--- config.mk ---
export PLATFORM = asap7
export DESIGN_NAME = stream_source
export DESIGN_NICKNAME = d
export VERILOG_FILES = /design/src/rtl/stream_pkg.sv /design/src/rtl/stream_source.sv
export SDC_FILE = /design/constraint.sdc
export NUM_CORES = 1
export LEC_CHECK = 0
export BUFFER_PORTS_ARGS = -buffer_cell BUFx2_ASAP7_75t_R
export CORE_ASPECT_RATIO = 0.75
export CORE_MARGIN = 1
export CORE_UTILIZATION = 44
export CORNER = BC
export CTS_CLUSTER_SIZE = 8
export DETAILED_ROUTE_END_ITERATION = 16
export PLACE_DENSITY = 0.68
export SETUP_SLACK_MARGIN = 20.0
export SYNTH_ARGS = -nofsm -noshare
export SYNTH_HDL_FRONTEND = slang
export SYNTH_SLANG_ARGS = --single-unit
--- constraint.sdc ---
# times in ps, capacitances in fF
create_clock -name i_clk -period 305 [get_ports i_clk]
set_input_delay 61 -clock i_clk [delete_from_list [all_inputs] [get_ports i_clk]]
set_output_delay 61 -clock i_clk [all_outputs]
set_load 0.5 [all_outputs]
--- src/rtl/stream_pkg.sv ---
// Shared types and default sizing for the stream source burst generator.
package stream_pkg;

   localparam int DEF_WIDTH = 8;
   localparam int DEF_CNT_W = 16;
   localparam int DEF_GAP_W = 4;

   typedef enum logic [1:0] {
      ST_IDLE,
      ST_SEND,
      ST_GAP,
      ST_FIN
   } state_t;

endpackage

--- src/rtl/stream_source.sv ---
// Burst generator: emits count beats of an arithmetic sequence over a valid/ready
// stream, with an optional idle gap after each accepted beat. All outputs are flops.
module stream_source
   import stream_pkg::*;
#(
   parameter int WIDTH = DEF_WIDTH,
   parameter int CNT_W = DEF_CNT_W,
   parameter int GAP_W = DEF_GAP_W
) (
   input  logic             i_clk,
   input  logic             i_reset,
   input  logic             i_start,
   input  logic [WIDTH-1:0] i_first,
   input  logic [WIDTH-1:0] i_step,
   input  logic [CNT_W-1:0] i_count,
   input  logic [GAP_W-1:0] i_gap,
   output logic [WIDTH-1:0] o_data,
   output logic             o_vld,
   input  logic             i_rdy,
   output logic             o_busy,
   output logic             o_done,
   output logic [CNT_W-1:0] o_beats
);

   state_t           state, state_n;
   logic [WIDTH-1:0] step_q, step_n;
   logic [CNT_W-1:0] count_q, count_n;
   logic [GAP_W-1:0] gap_q, gap_n;
   logic [GAP_W-1:0] gap_cnt, gap_cnt_n;
   logic [WIDTH-1:0] data_n;
   logic [CNT_W-1:0] beats_n, beats_inc;
   logic             vld_n, done_n, busy_n;

   assign beats_inc = o_beats + CNT_W'(1);

   always_comb begin
      state_n   = state;
      step_n    = step_q;
      count_n   = count_q;
      gap_n     = gap_q;
      gap_cnt_n = gap_cnt;
      data_n    = o_data;
      beats_n   = o_beats;
      vld_n     = o_vld;
      done_n    = 1'b0;
      case (state)
         ST_IDLE: begin
            if (i_start) begin
               step_n  = i_step;
               count_n = i_count;
               gap_n   = i_gap;
               data_n  = i_first;
               beats_n = '0;
               if (i_count != '0) begin
                  state_n = ST_SEND;
                  vld_n   = 1'b1;
               end else begin
                  state_n = ST_FIN;
                  done_n  = 1'b1;
               end
            end
         end
         ST_SEND: begin
            if (o_vld && i_rdy) begin
               beats_n = beats_inc;
               data_n  = o_data + step_q;
               if (beats_inc == count_q) begin
                  state_n = ST_FIN;
                  vld_n   = 1'b0;
                  done_n  = 1'b1;
               end else if (gap_q != '0) begin
                  state_n   = ST_GAP;
                  gap_cnt_n = gap_q;
                  vld_n     = 1'b0;
               end
            end
         end
         ST_GAP: begin
            // gap_cnt is loaded with a nonzero gap, so the last idle cycle is at 1
            if (gap_cnt == GAP_W'(1)) begin
               state_n = ST_SEND;
               vld_n   = 1'b1;
            end else begin
               gap_cnt_n = gap_cnt - GAP_W'(1);
            end
         end
         ST_FIN: begin
            state_n = ST_IDLE;
         end
         default: begin
            state_n = ST_IDLE;
            vld_n   = 1'b0;
         end
      endcase
      busy_n = (state_n != ST_IDLE);
   end

   always_ff @(posedge i_clk) begin
      if (i_reset) begin
         state   <= ST_IDLE;
         step_q  <= '0;
         count_q <= '0;
         gap_q   <= '0;
         gap_cnt <= '0;
         o_data  <= '0;
         o_beats <= '0;
         o_vld   <= 1'b0;
         o_done  <= 1'b0;
         o_busy  <= 1'b0;
      end else begin
         state   <= state_n;
         step_q  <= step_n;
         count_q <= count_n;
         gap_q   <= gap_n;
         gap_cnt <= gap_cnt_n;
         o_data  <= data_n;
         o_beats <= beats_n;
         o_vld   <= vld_n;
         o_done  <= done_n;
         o_busy  <= busy_n;
      end
   end

endmodule

==> results_dict.tcl, run 1 <==
set metrics [dict create \
    cts.clk_slew.worst_paths_ps 16 \
    ant_nets 0 \
    finalMaxSlewViolations 0 \
    initial_core_util_pct 44.9 \
    hpwl_um 873 \
    ys_warn_count 1 \
    fp-row-count 35 \
    n_antenna_cell 0 \
    slowest_delay_ps 42 \
    area_growth_pct 15.2 \
    multiInputGateArea_um2 31.9 \
    fmax_mhz 3330 \
    die_h_um 11.6 \
    ios 67 \
    cts-root-buf "BUFx4" \
    clockBufferDepth 2 \
    finalNonFillerCells 574 \
    clock_skew_ps 2.77 \
    top_usage_layer "M2" \
    power_uw 783 \
    die_w_um 14.8 \
    cp_slowest_cell "DFFHQNx1" \
    final_core_util_pct 51.7 \
    cts_buffers 9 \
    synth_nets 476 \
    layout_commonest_cell "BUFx2" \
    dieArea_um2 172 \
    end_kind "flop" \
    final_cell_mix "BUFx2 (66), DFFHQNx1 (61), INVx1 (50), NAND2x1 (50), OA211x2 (42)" \
    regArea_um2 17.8 \
    synth.distinct_cells 31 \
    static-leakage-power_uw 0.0405 \
    crit_start "o_data[0]" \
    grt.m4_usage_pct 2.77 \
    finalSetupViolations 0 \
    r2r-end "o_data[7]" \
    crit_fanout 2 \
    grt_usage_pct 8.32 \
    core_um2 121 \
    fin_crit_sh_pct 98.6 \
    drive_gt1_share_pct 40.9 \
    cp_data_arrival_time_ps 345 \
    dp.cells 557 \
    netlist_area_um2 54.3 \
    ir_drop_uv 3200 \
    cp-start-kind "flop" \
    gp_congestion 0.570 \
    endpoint "o_data[7]" \
    syn_area_per_cell_um2 0.126 \
    period_minus_slack_ps 301 \
    ys_ff_latch 61 \
    cts.sinks 61 \
    grt_setup_unrepaired "yes" \
    wl_um 1150 \
    grt_start_max_net_pins 34 \
    cts_tree "built" \
    synthFlopType "DFFHQNx1" \
    seq_area_frac_synth_pct 32.7 \
    power.density_mw_per_mm2 12500 \
    cap_violations 0 \
    first_pass_iters 4 \
    reg2reg_slack_ps 4 \
    drtIter0Drc 76 \
    avgViaCountPerCell 7.24 \
    htreeDepth 3 \
    hold_viol 0 \
    tightestPinTransition_ps 112 \
    syn_inst 430 \
    nFillCells 633 \
    outcome "finished clean" \
    avgRoutedWirePerCell_um 2.01 \
    cp.required_ps 349 \
    m3_usage_pct 14.4 \
    drcViolationCount 0 \
    path_class "reg -> reg" \
    via_count 4156 \
    grt_pass1_vias 3865 \
    holdBufCountCts 0 \
    crit_top_cell "FAx1" \
    portBuffers 66 \
    timing.rr.start "o_data[0]" \
    grt_pass1_wl_um 1870 \
    layout.nets 546 \
    grt.overflow.total 0 \
    r2r_cells 15 \
    path_cells "NOR2x1, FAx1, INVx1, FAx1, INVx1, FAx1, INVx1, FAx1, FAx1, FAx1, XNOR2x2, OR3x1, OAI21x1, AO221x1, INVx1" \
    synthArstFlopShare_pct 0 \
    relSlewSlack_pct 64.9 \
    clk_latency_ps 46 \
    use_m2_pct 20.6 \
    hp-class "in -> reg" \
]
-- layer usage --
layer | part of all wire, % | routed length, um | up-vias
M1 | - | - | 1609
M2 | 44 | 504 | 2249
M3 | 43 | 497 | 242
M4 | 8.4 | 97 | 56
M5 | 4.6 | 53 | 0
M6 | 0 | 0 | 0
M7 | 0 | 0 | -
-- where the power goes --
part           internal [uW]  leakage [uW]  switching [uW]  total, uW
clock                    141       0.00150             114        255
combinational           95.5        0.0291            85.5        181
sequential               329       0.00990            18.2        347
total                    565        0.0405             218        783
-- how the worst min path moves through the flow --
stage | start | endpoint | slack (ps) | cells past startpoint
6_report | i_step[1] | step_q[1] | 34 | 2
2_1_floorplan | o_data[3] | o_data[3] | 39 | 1
3_3_place_gp | o_data[6] | o_data[6] | 40 | 1
4_1_cts | i_step[1] | step_q[1] | 32 | 2
3_5_place_dp | o_data[3] | o_data[3] | 41 | 1
5_1_grt | i_step[6] | step_q[6] | 31 | 2
-- synthesized netlist by cell type, types with 4 or more instances --
cell type	number	area, um^2
FAx1	6	1.22
OR4x1	16	1.63
OR2x2	8	0.700
XNOR2x2	18	2.89
OR5x1	7	0.816
BUFx6f	4	0.583
BUFx2	25	1.82
OR3x1	23	2.01
OA21x2	11	1.12
AND3x1	7	0.612
XOR2x2	8	1.28
NOR2x1	11	0.962
AOI211x1	4	0.700
NAND2x1	50	4.37
AOI21x1	12	1.40
INVx1	50	2.19
DFFHQNx1	61	17.8
OAI21x1	7	0.816
OA211x2	42	4.90
AO21x1	28	2.45
AND2x2	11	0.962
-- cells by family (layout without fill, tap and decap cells) --
group / Yosys count / after routing / share of synthesized area, %
AND/OR/NAND/NOR: 140 / 140 / 24.0
adder cells (fa/ha/maj): 6 / 6 / 2.25
XOR/XNOR: 28 / 28 / 8.32
flip-flops: 61 / 61 / 32.7
buffers and inverters: 80 / 154 / 8.61
AO/OA/AOI/OAI: 115 / 115 / 24.1
-- registers in the layout, summed over array words and instances (netlist names) --
register / count
count_q: 16
o_done: 1
o_data: 8
o_beats: 16
gap_q: 4
o_vld: 1
state: 2
gap_cnt: 4
o_busy: 1
step_q: 8
-- layout make-up --
| cell class | count | share of cell area [%] |
|---|---|---|
| Timing Repair Buffer | 89 | 10.9 |
| Multi-Input combinational cell | 289 | 51.0 |
| Tap cell | 70 | 3.26 |
| Clock buffer | 13 | 2.73 |
| Clock inverter | 2 | 0.233 |
| Inverter | 50 | 3.49 |
| Sequential cell | 61 | 28.4 |
-- critical path, delay by kind of cell, from the launching register on --
kind,cells,cell delay [ps]
buf+inv,4,43
compound gates,2,27
flops,1,42
simple gates,2,37
fa+ha+maj,6,119
xor+xnor,1,30
-- what timing repair did --
action,4_1_cts,5_1_grt
setup endpoints to repair,1,3
hold endpoints to repair,0,0
setup buffers,0,2
cloned,0,0
resized for setup,0,1
-- through the flow --
stage	setup TNS, ps	hold WS, ps	setup WS, ps	instance area (um^2)
after floorplan	0	39.0	7.42	54.3
after global placement	0	40.1	6.13	60.5
after detailed placement	0	40.8	2.03	60.5
after CTS	0	32.3	1.58	62.4
after global routing	-6.51	30.8	-6.51	62.6
final	0	33.8	4.31	62.6
(Power assumes the default switching activity.)
==> run 2, diff against run 1 <==
- REMOVE_ABC_BUFFERS: not set -> 1
==> run 2 against run 1 <==
Effect of this change:
- via count down 1.5%
- sequential share of layout area down 0.13 points
- clock-buffer cell count up 1
- wire length down 2.6%
- maximum frequency up 0.39%
- worst hold slack worse by 0.66 ps
- clock skew up 0.45 ps
- highest routed layer unchanged
==> results_dict.tcl, run 2 (same netlist as run 1, synthesis figures left out) <==
set metrics [dict create \
    reg2reg_slack_ps 5 \
    ir_drop_uv 3300 \
    r2r_cells 15 \
    layout_commonest_cell "BUFx2" \
    ant_nets 0 \
    drive_gt1_share_pct 40.5 \
    avgRoutedWirePerCell_um 1.96 \
    via_count 4092 \
    area_growth_pct 15.7 \
    outcome "finished clean" \
    cp-start-kind "flop" \
    period_minus_slack_ps 300 \
    path_cells "NOR2x1, FAx1, INVx1, FAx1, INVx1, FAx1, INVx1, FAx1, FAx1, FAx1, XNOR2x2, OR3x1, OAI21x1, AO221x1, INVx1" \
    cts.sinks 61 \
    cts-root-buf "BUFx4" \
    hold-worst-slack_ps 33.1 \
    first_pass_iters 4 \
    drcViolationCount 0 \
    hpwl_um 832 \
    fp-row-count 35 \
    wirelength_m2_um 480 \
    n_antenna_cell 0 \
    drtIter0Drc 77 \
    m3WireLength_um 491 \
    fin_crit_sh_pct 98.2 \
    regArea_um2 17.8 \
    cp.required_ps 352 \
    finalMaxSlewViolations 0 \
    route.m4.wl_um 108 \
    cp_slowest_cell "DFFHQNx1" \
    holdBufCountCts 0 \
    nFillCells 647 \
    die_w_um 14.8 \
    power.density_mw_per_mm2 13500 \
    end_kind "flop" \
    fmax_mhz 3340 \
    min_path_cells 2 \
    tightestPinTransition_ps 117 \
    holdPathEnd "step_q[6]" \
    path_class "reg -> reg" \
    grt_pass1_vias 3791 \
    grt.overflow.total 0 \
    wl_um 1120 \
    crit_top_cell "FAx1" \
    multiInputGateArea_um2 31.9 \
    grt_usage_pct 8.16 \
    die_h_um 11.6 \
    htreeDepth 3 \
    hold_viol 0 \
    timing.rr.start "o_data[0]" \
    ios 67 \
    gp_congestion 0.540 \
    hold_path_startpoint "i_step[6]" \
    slowest_delay_ps 43 \
    clock_skew_ps 3.22 \
    clk_latency_ps 47 \
    setup-tns-final_ps 0 \
    cap_violations 0 \
    core_um2 121 \
    clockBufferDepth 2 \
    dieArea_um2 172 \
    grt_start_max_net_pins 44 \
    cp_data_arrival_time_ps 346 \
    hp-class "in -> reg" \
    static-leakage-power_uw 0.0408 \
    initial_core_util_pct 44.9 \
    reg.largest.list "count_q: 16 flops, o_beats: 16 flops" \
    final_cell_mix "BUFx2 (66), DFFHQNx1 (61), INVx1 (50), NAND2x1 (50), OA211x2 (42)" \
    relSlewSlack_pct 63.5 \
    layout.nets 542 \
    cts.clk_slew.worst_paths_ps 17 \
    grt_pass1_wl_um 1820 \
    finalSetupViolations 0 \
    grt_setup_unrepaired "yes" \
    avgViaCountPerCell 7.17 \
    cts_buffers 9 \
    crit_fanout 2 \
    cts_tree "built" \
    portBuffers 66 \
    r2r-end "o_data[7]" \
]
==> run 2: changes by cell type in the layout (fill, tap and decap cells not counted) <==
cell | before | now
BUFx6f | 0 | 1
INVx3 | 2 | 1
OR5x1 | 7 | 6
BUFx4f | 3 | 2
BUFx3 | 23 | 18
OR5x2 | 0 | 1
BUFx12 | 0 | 1
INVx5 | 0 | 1
OR3x2 | 1 | 0
OR3x1 | 22 | 23
BUFx24 | 1 | 2
==> run 2: layout make-up <==
type	instances	share of cell area, %
Sequential cell	61	28.3
Clock buffer	14	3.59
Multi-Input combinational cell	289	50.7
Clock inverter	2	0.278
Tap cell	70	3.25
Timing Repair Buffer	85	10.4
Inverter	50	3.48
==> run 2: worst max-delay path by stage <==
stage / cells past startpoint / slack [ps] / endpoint / start
4_1_cts: 15 / 6 / o_data[7] / o_data[0]
5_1_grt: 15 / -10 / o_data[7] / o_data[0]
6_report: 15 / 5 / o_data[7] / o_data[0]
3_5_place_dp: 15 / -0.8 / o_data[7] / o_data[0]
2_1_floorplan: 7 / -0.4 / gap_cnt[2] / o_beats[0]
3_3_place_gp: 15 / 2 / o_data[7] / o_data[0]
==> run 2: power by group <==
group	switching, uW	leakage (uW)	internal [uW]
logic	85.5	0.0288	94.2
registers	17.6	0.00990	329
clock network	123	0.00213	199
==> run 2: routing by layer <==
metal / vias to the layer above / track usage [%] / part of all wire, %
M3: 235 / 14.5 / 44
M7: - / 0 / 0
M1: 1600 / - / -
M4: 43 / 2.90 / 9.6
M6: 0 / 0 / 0
M2: 2214 / 20.0 / 43
M5: 0 / 2.63 / 3.7
==> run 2: per-stage QoR <==
step	area, um^2	worst slack (ps)	instances	total power, uW	util, %
after floorplan	51.8	-0.365	400	496	-
after global placement	60.3	1.85	554	534	49.9
after detailed placement	60.3	-0.843	554	535	49.9
after CTS	62.9	5.55	571	852	52.0
after global routing	62.9	-9.63	571	871	52.0
final	62.9	5.48	571	848	52.0
==> run 2: worst max-delay path: cells and delay by family (launching register included) <==
kind            cells  cell delay (ps)
fa+ha+maj           6              120
flops               1               43
buf+inv             4               42
simple gates        2               38
xor+xnor            1               29
compound gates      2               27
==> run 2: timing repair <==
action	4_1_cts	5_1_grt
hold endpoints to repair	0	0
setup endpoints to repair	1	5
setup buffers	1	0
resized for setup	0	1
pin swaps	1	0
gates cloned	0	0
==> run 3, diff against run 2 <==
- CORE_ASPECT_RATIO: 0.75 -> not set
==> run 3 against run 2 <==
Effect of this change:
- core utilization is 1.3 points higher
- non-clock buffer count is 5 higher
- clock power is 6.8% higher
- clock skew is 0.63 ps lower
- total power is 2.4% higher
- clock-buffer cell count stayed put
- largest cell class unchanged
- highest routed layer unchanged
==> results_dict.tcl, run 3 (same netlist as run 1, synthesis figures left out) <==
set metrics [dict create \
    crit_start "o_data[0]" \
    final_cell_mix "BUFx2 (66), DFFHQNx1 (61), INVx1 (50), NAND2x1 (50), OA211x2 (42)" \
    clockBufferDepth 2 \
    crit_top_cell "FAx1" \
    first_pass_iters 3 \
    n_antenna_cell 0 \
    m3_usage_pct 15.1 \
    crit_fanout 2 \
    pwr-share-clk_pct 39.5 \
    slowest_delay_ps 43 \
    clock_skew_ps 2.58 \
    wl_um 1120 \
    power.density_mw_per_mm2 13600 \
    p_int_uw 642 \
    dp.cells 568 \
    fp-row-count 40 \
    cts_tree "built" \
    grt_setup_unrepaired "yes" \
    use_m2_pct 17.6 \
    grt.m4_usage_pct 2.15 \
    grt.overflow.total 0 \
    hold-worst-slack_ps 32.6 \
    drtIter0Drc 80 \
    cp.depth 15 \
    cts.sinks 61 \
    power_uw 869 \
    ios 67 \
    reg2reg_slack_ps 5 \
    switching_share_pct 26.1 \
    timing.rr.start "o_data[0]" \
    hp-class "in -> reg" \
    portBuffers 66 \
    path_cells "NOR2x1, FAx1, INVx1, FAx1, INVx1, FAx1, INVx1, FAx1, FAx1, FAx1, XNOR2x2, OR3x1, OAI21x1, AO221x1, INVx1" \
    cp_top_family "adder cells" \
    ir_drop_uv 6860 \
    layout.nets 547 \
    clk_latency_ps 47 \
    grt_start_max_net_pins 37 \
    cp_data_arrival_time_ps 345 \
    outcome "finished clean" \
    nFillCells 631 \
    cp-start-kind "flop" \
    relSlewSlack_pct 65.0 \
    power.switching_uw 227 \
    dieArea_um2 172 \
    end_kind "flop" \
    drcViolationCount 0 \
    core_um2 120 \
    crit_buf_inv 4 \
    cp.required_ps 350 \
    cts_buffers 9 \
    power_frac_comb_pct 20.6 \
    static-leakage-power_uw 0.0416 \
    finalSetupViolations 0 \
    die_h_um 13.1 \
    initial_core_util_pct 45.5 \
    r2r_cells 15 \
    regArea_um2 17.8 \
    die_w_um 13.1 \
    path_class "reg -> reg" \
    area_growth_pct 17.3 \
    cts-root-buf "BUFx4" \
    drive_gt1_share_pct 41.1 \
    gp_congestion 0.562 \
    htreeDepth 3 \
    avgRoutedWirePerCell_um 1.90 \
    cap_violations 0 \
    cp_slowest_cell "DFFHQNx1" \
    grt_pass1_vias 3887 \
    tightestPinTransition_ps 112 \
    multiInputGateArea_um2 31.9 \
    finalNonFillerCells 586 \
    grt_pass1_wl_um 1790 \
    endpoint "o_data[7]" \
    hold_viol 0 \
    cts.clk_slew.worst_paths_ps 17 \
    period_minus_slack_ps 300 \
    hpwl_um 840 \
    p_seq_share_pct 39.9 \
    reg.largest.list "count_q: 16 flops, o_beats: 16 flops" \
    fmax_mhz 3340 \
    via_count 4063 \
    finalMaxSlewViolations 0 \
    fin_crit_sh_pct 98.2 \
    avgViaCountPerCell 6.93 \
    top_usage_layer "M2" \
    r2r-end "o_data[7]" \
    grt_usage_pct 7.95 \
    ant_nets 0 \
    layout_commonest_cell "BUFx2" \
]
## run 3: cell count changes in the layout (fill, tap and decap cells not counted), sizes merged
cell,previous run,this run
BUF,99,104
## run 3: per-stage QoR
step | setup WS [ps] | util, % | area, um^2 | setup TNS, ps
floorplan | -0.365 | - | 51.8 | -0.365
global placement | 6.12 | 51.0 | 60.9 | 0
detailed placement | 3.98 | 51.0 | 60.9 | 0
CTS | 4.46 | 53.1 | 63.5 | 0
global route | -4.71 | 53.3 | 63.7 | -4.71
finish | 5.45 | 53.3 | 63.7 | 0
## run 3: worst register-to-register path, stage by stage, from the launching register on
cell and delay [ps]:
DFFHQNx1 43, NOR2x1 14, FAx1 17, INVx1 12
FAx1 17, INVx1 12, FAx1 17, INVx1 12
FAx1 24, FAx1 22, FAx1 22, XNOR2x2 29
OR3x1 23, OAI21x1 6, AO221x1 21, INVx1 6
## run 3: cell type report
type | count | area share [%]
multi-input cells | 289 | 50.0
flip-flops and latches | 61 | 27.9
repair buffers | 90 | 10.8
clock buffers | 14 | 3.87
well taps | 80 | 3.66
inverters | 50 | 3.43
clock inverters | 2 | 0.229
## run 3: worst min-delay path by stage
stage / start / endpoint / slack [ps] / depth (start not counted)
CTS: i_step[3] / step_q[3] / 31 / 2
detailed placement: o_data[6] / o_data[6] / 40 / 1
global route: i_step[5] / step_q[5] / 30 / 2
finish: i_step[4] / step_q[4] / 33 / 2
floorplan: o_data[3] / o_data[3] / 39 / 1
global placement: o_data[6] / o_data[6] / 40 / 1
## run 3: power by group through the flow
stage | clock network, uW | logic (uW) | registers (uW)
finish | 344 | 179 | 347
global route | 354 | 187 | 348
CTS | 345 | 179 | 347
detailed placement | 0 | 178 | 357
global placement | 0 | 177 | 357
floorplan | 0 | 140 | 356
## run 3: timing repair
item / 4_1_cts / 5_1_grt
hold buffers: 0 / 0
setup buffers: 0 / 2
gates cloned: 0 / 0
resized for setup: 0 / 1
pin swaps: 1 / 0
setup endpoints to repair: 1 / 4
## run 3: per-layer routing
metal  wire length [um]  part of all wire [%]  vias up
M1                    -                     -     1612
M2                  444                    40     2180
M3                  529                    47      210
M4                   76                   6.8       61
M5                   65                   5.8        0
M6                    0                     0        0
M7                    0                     0        -
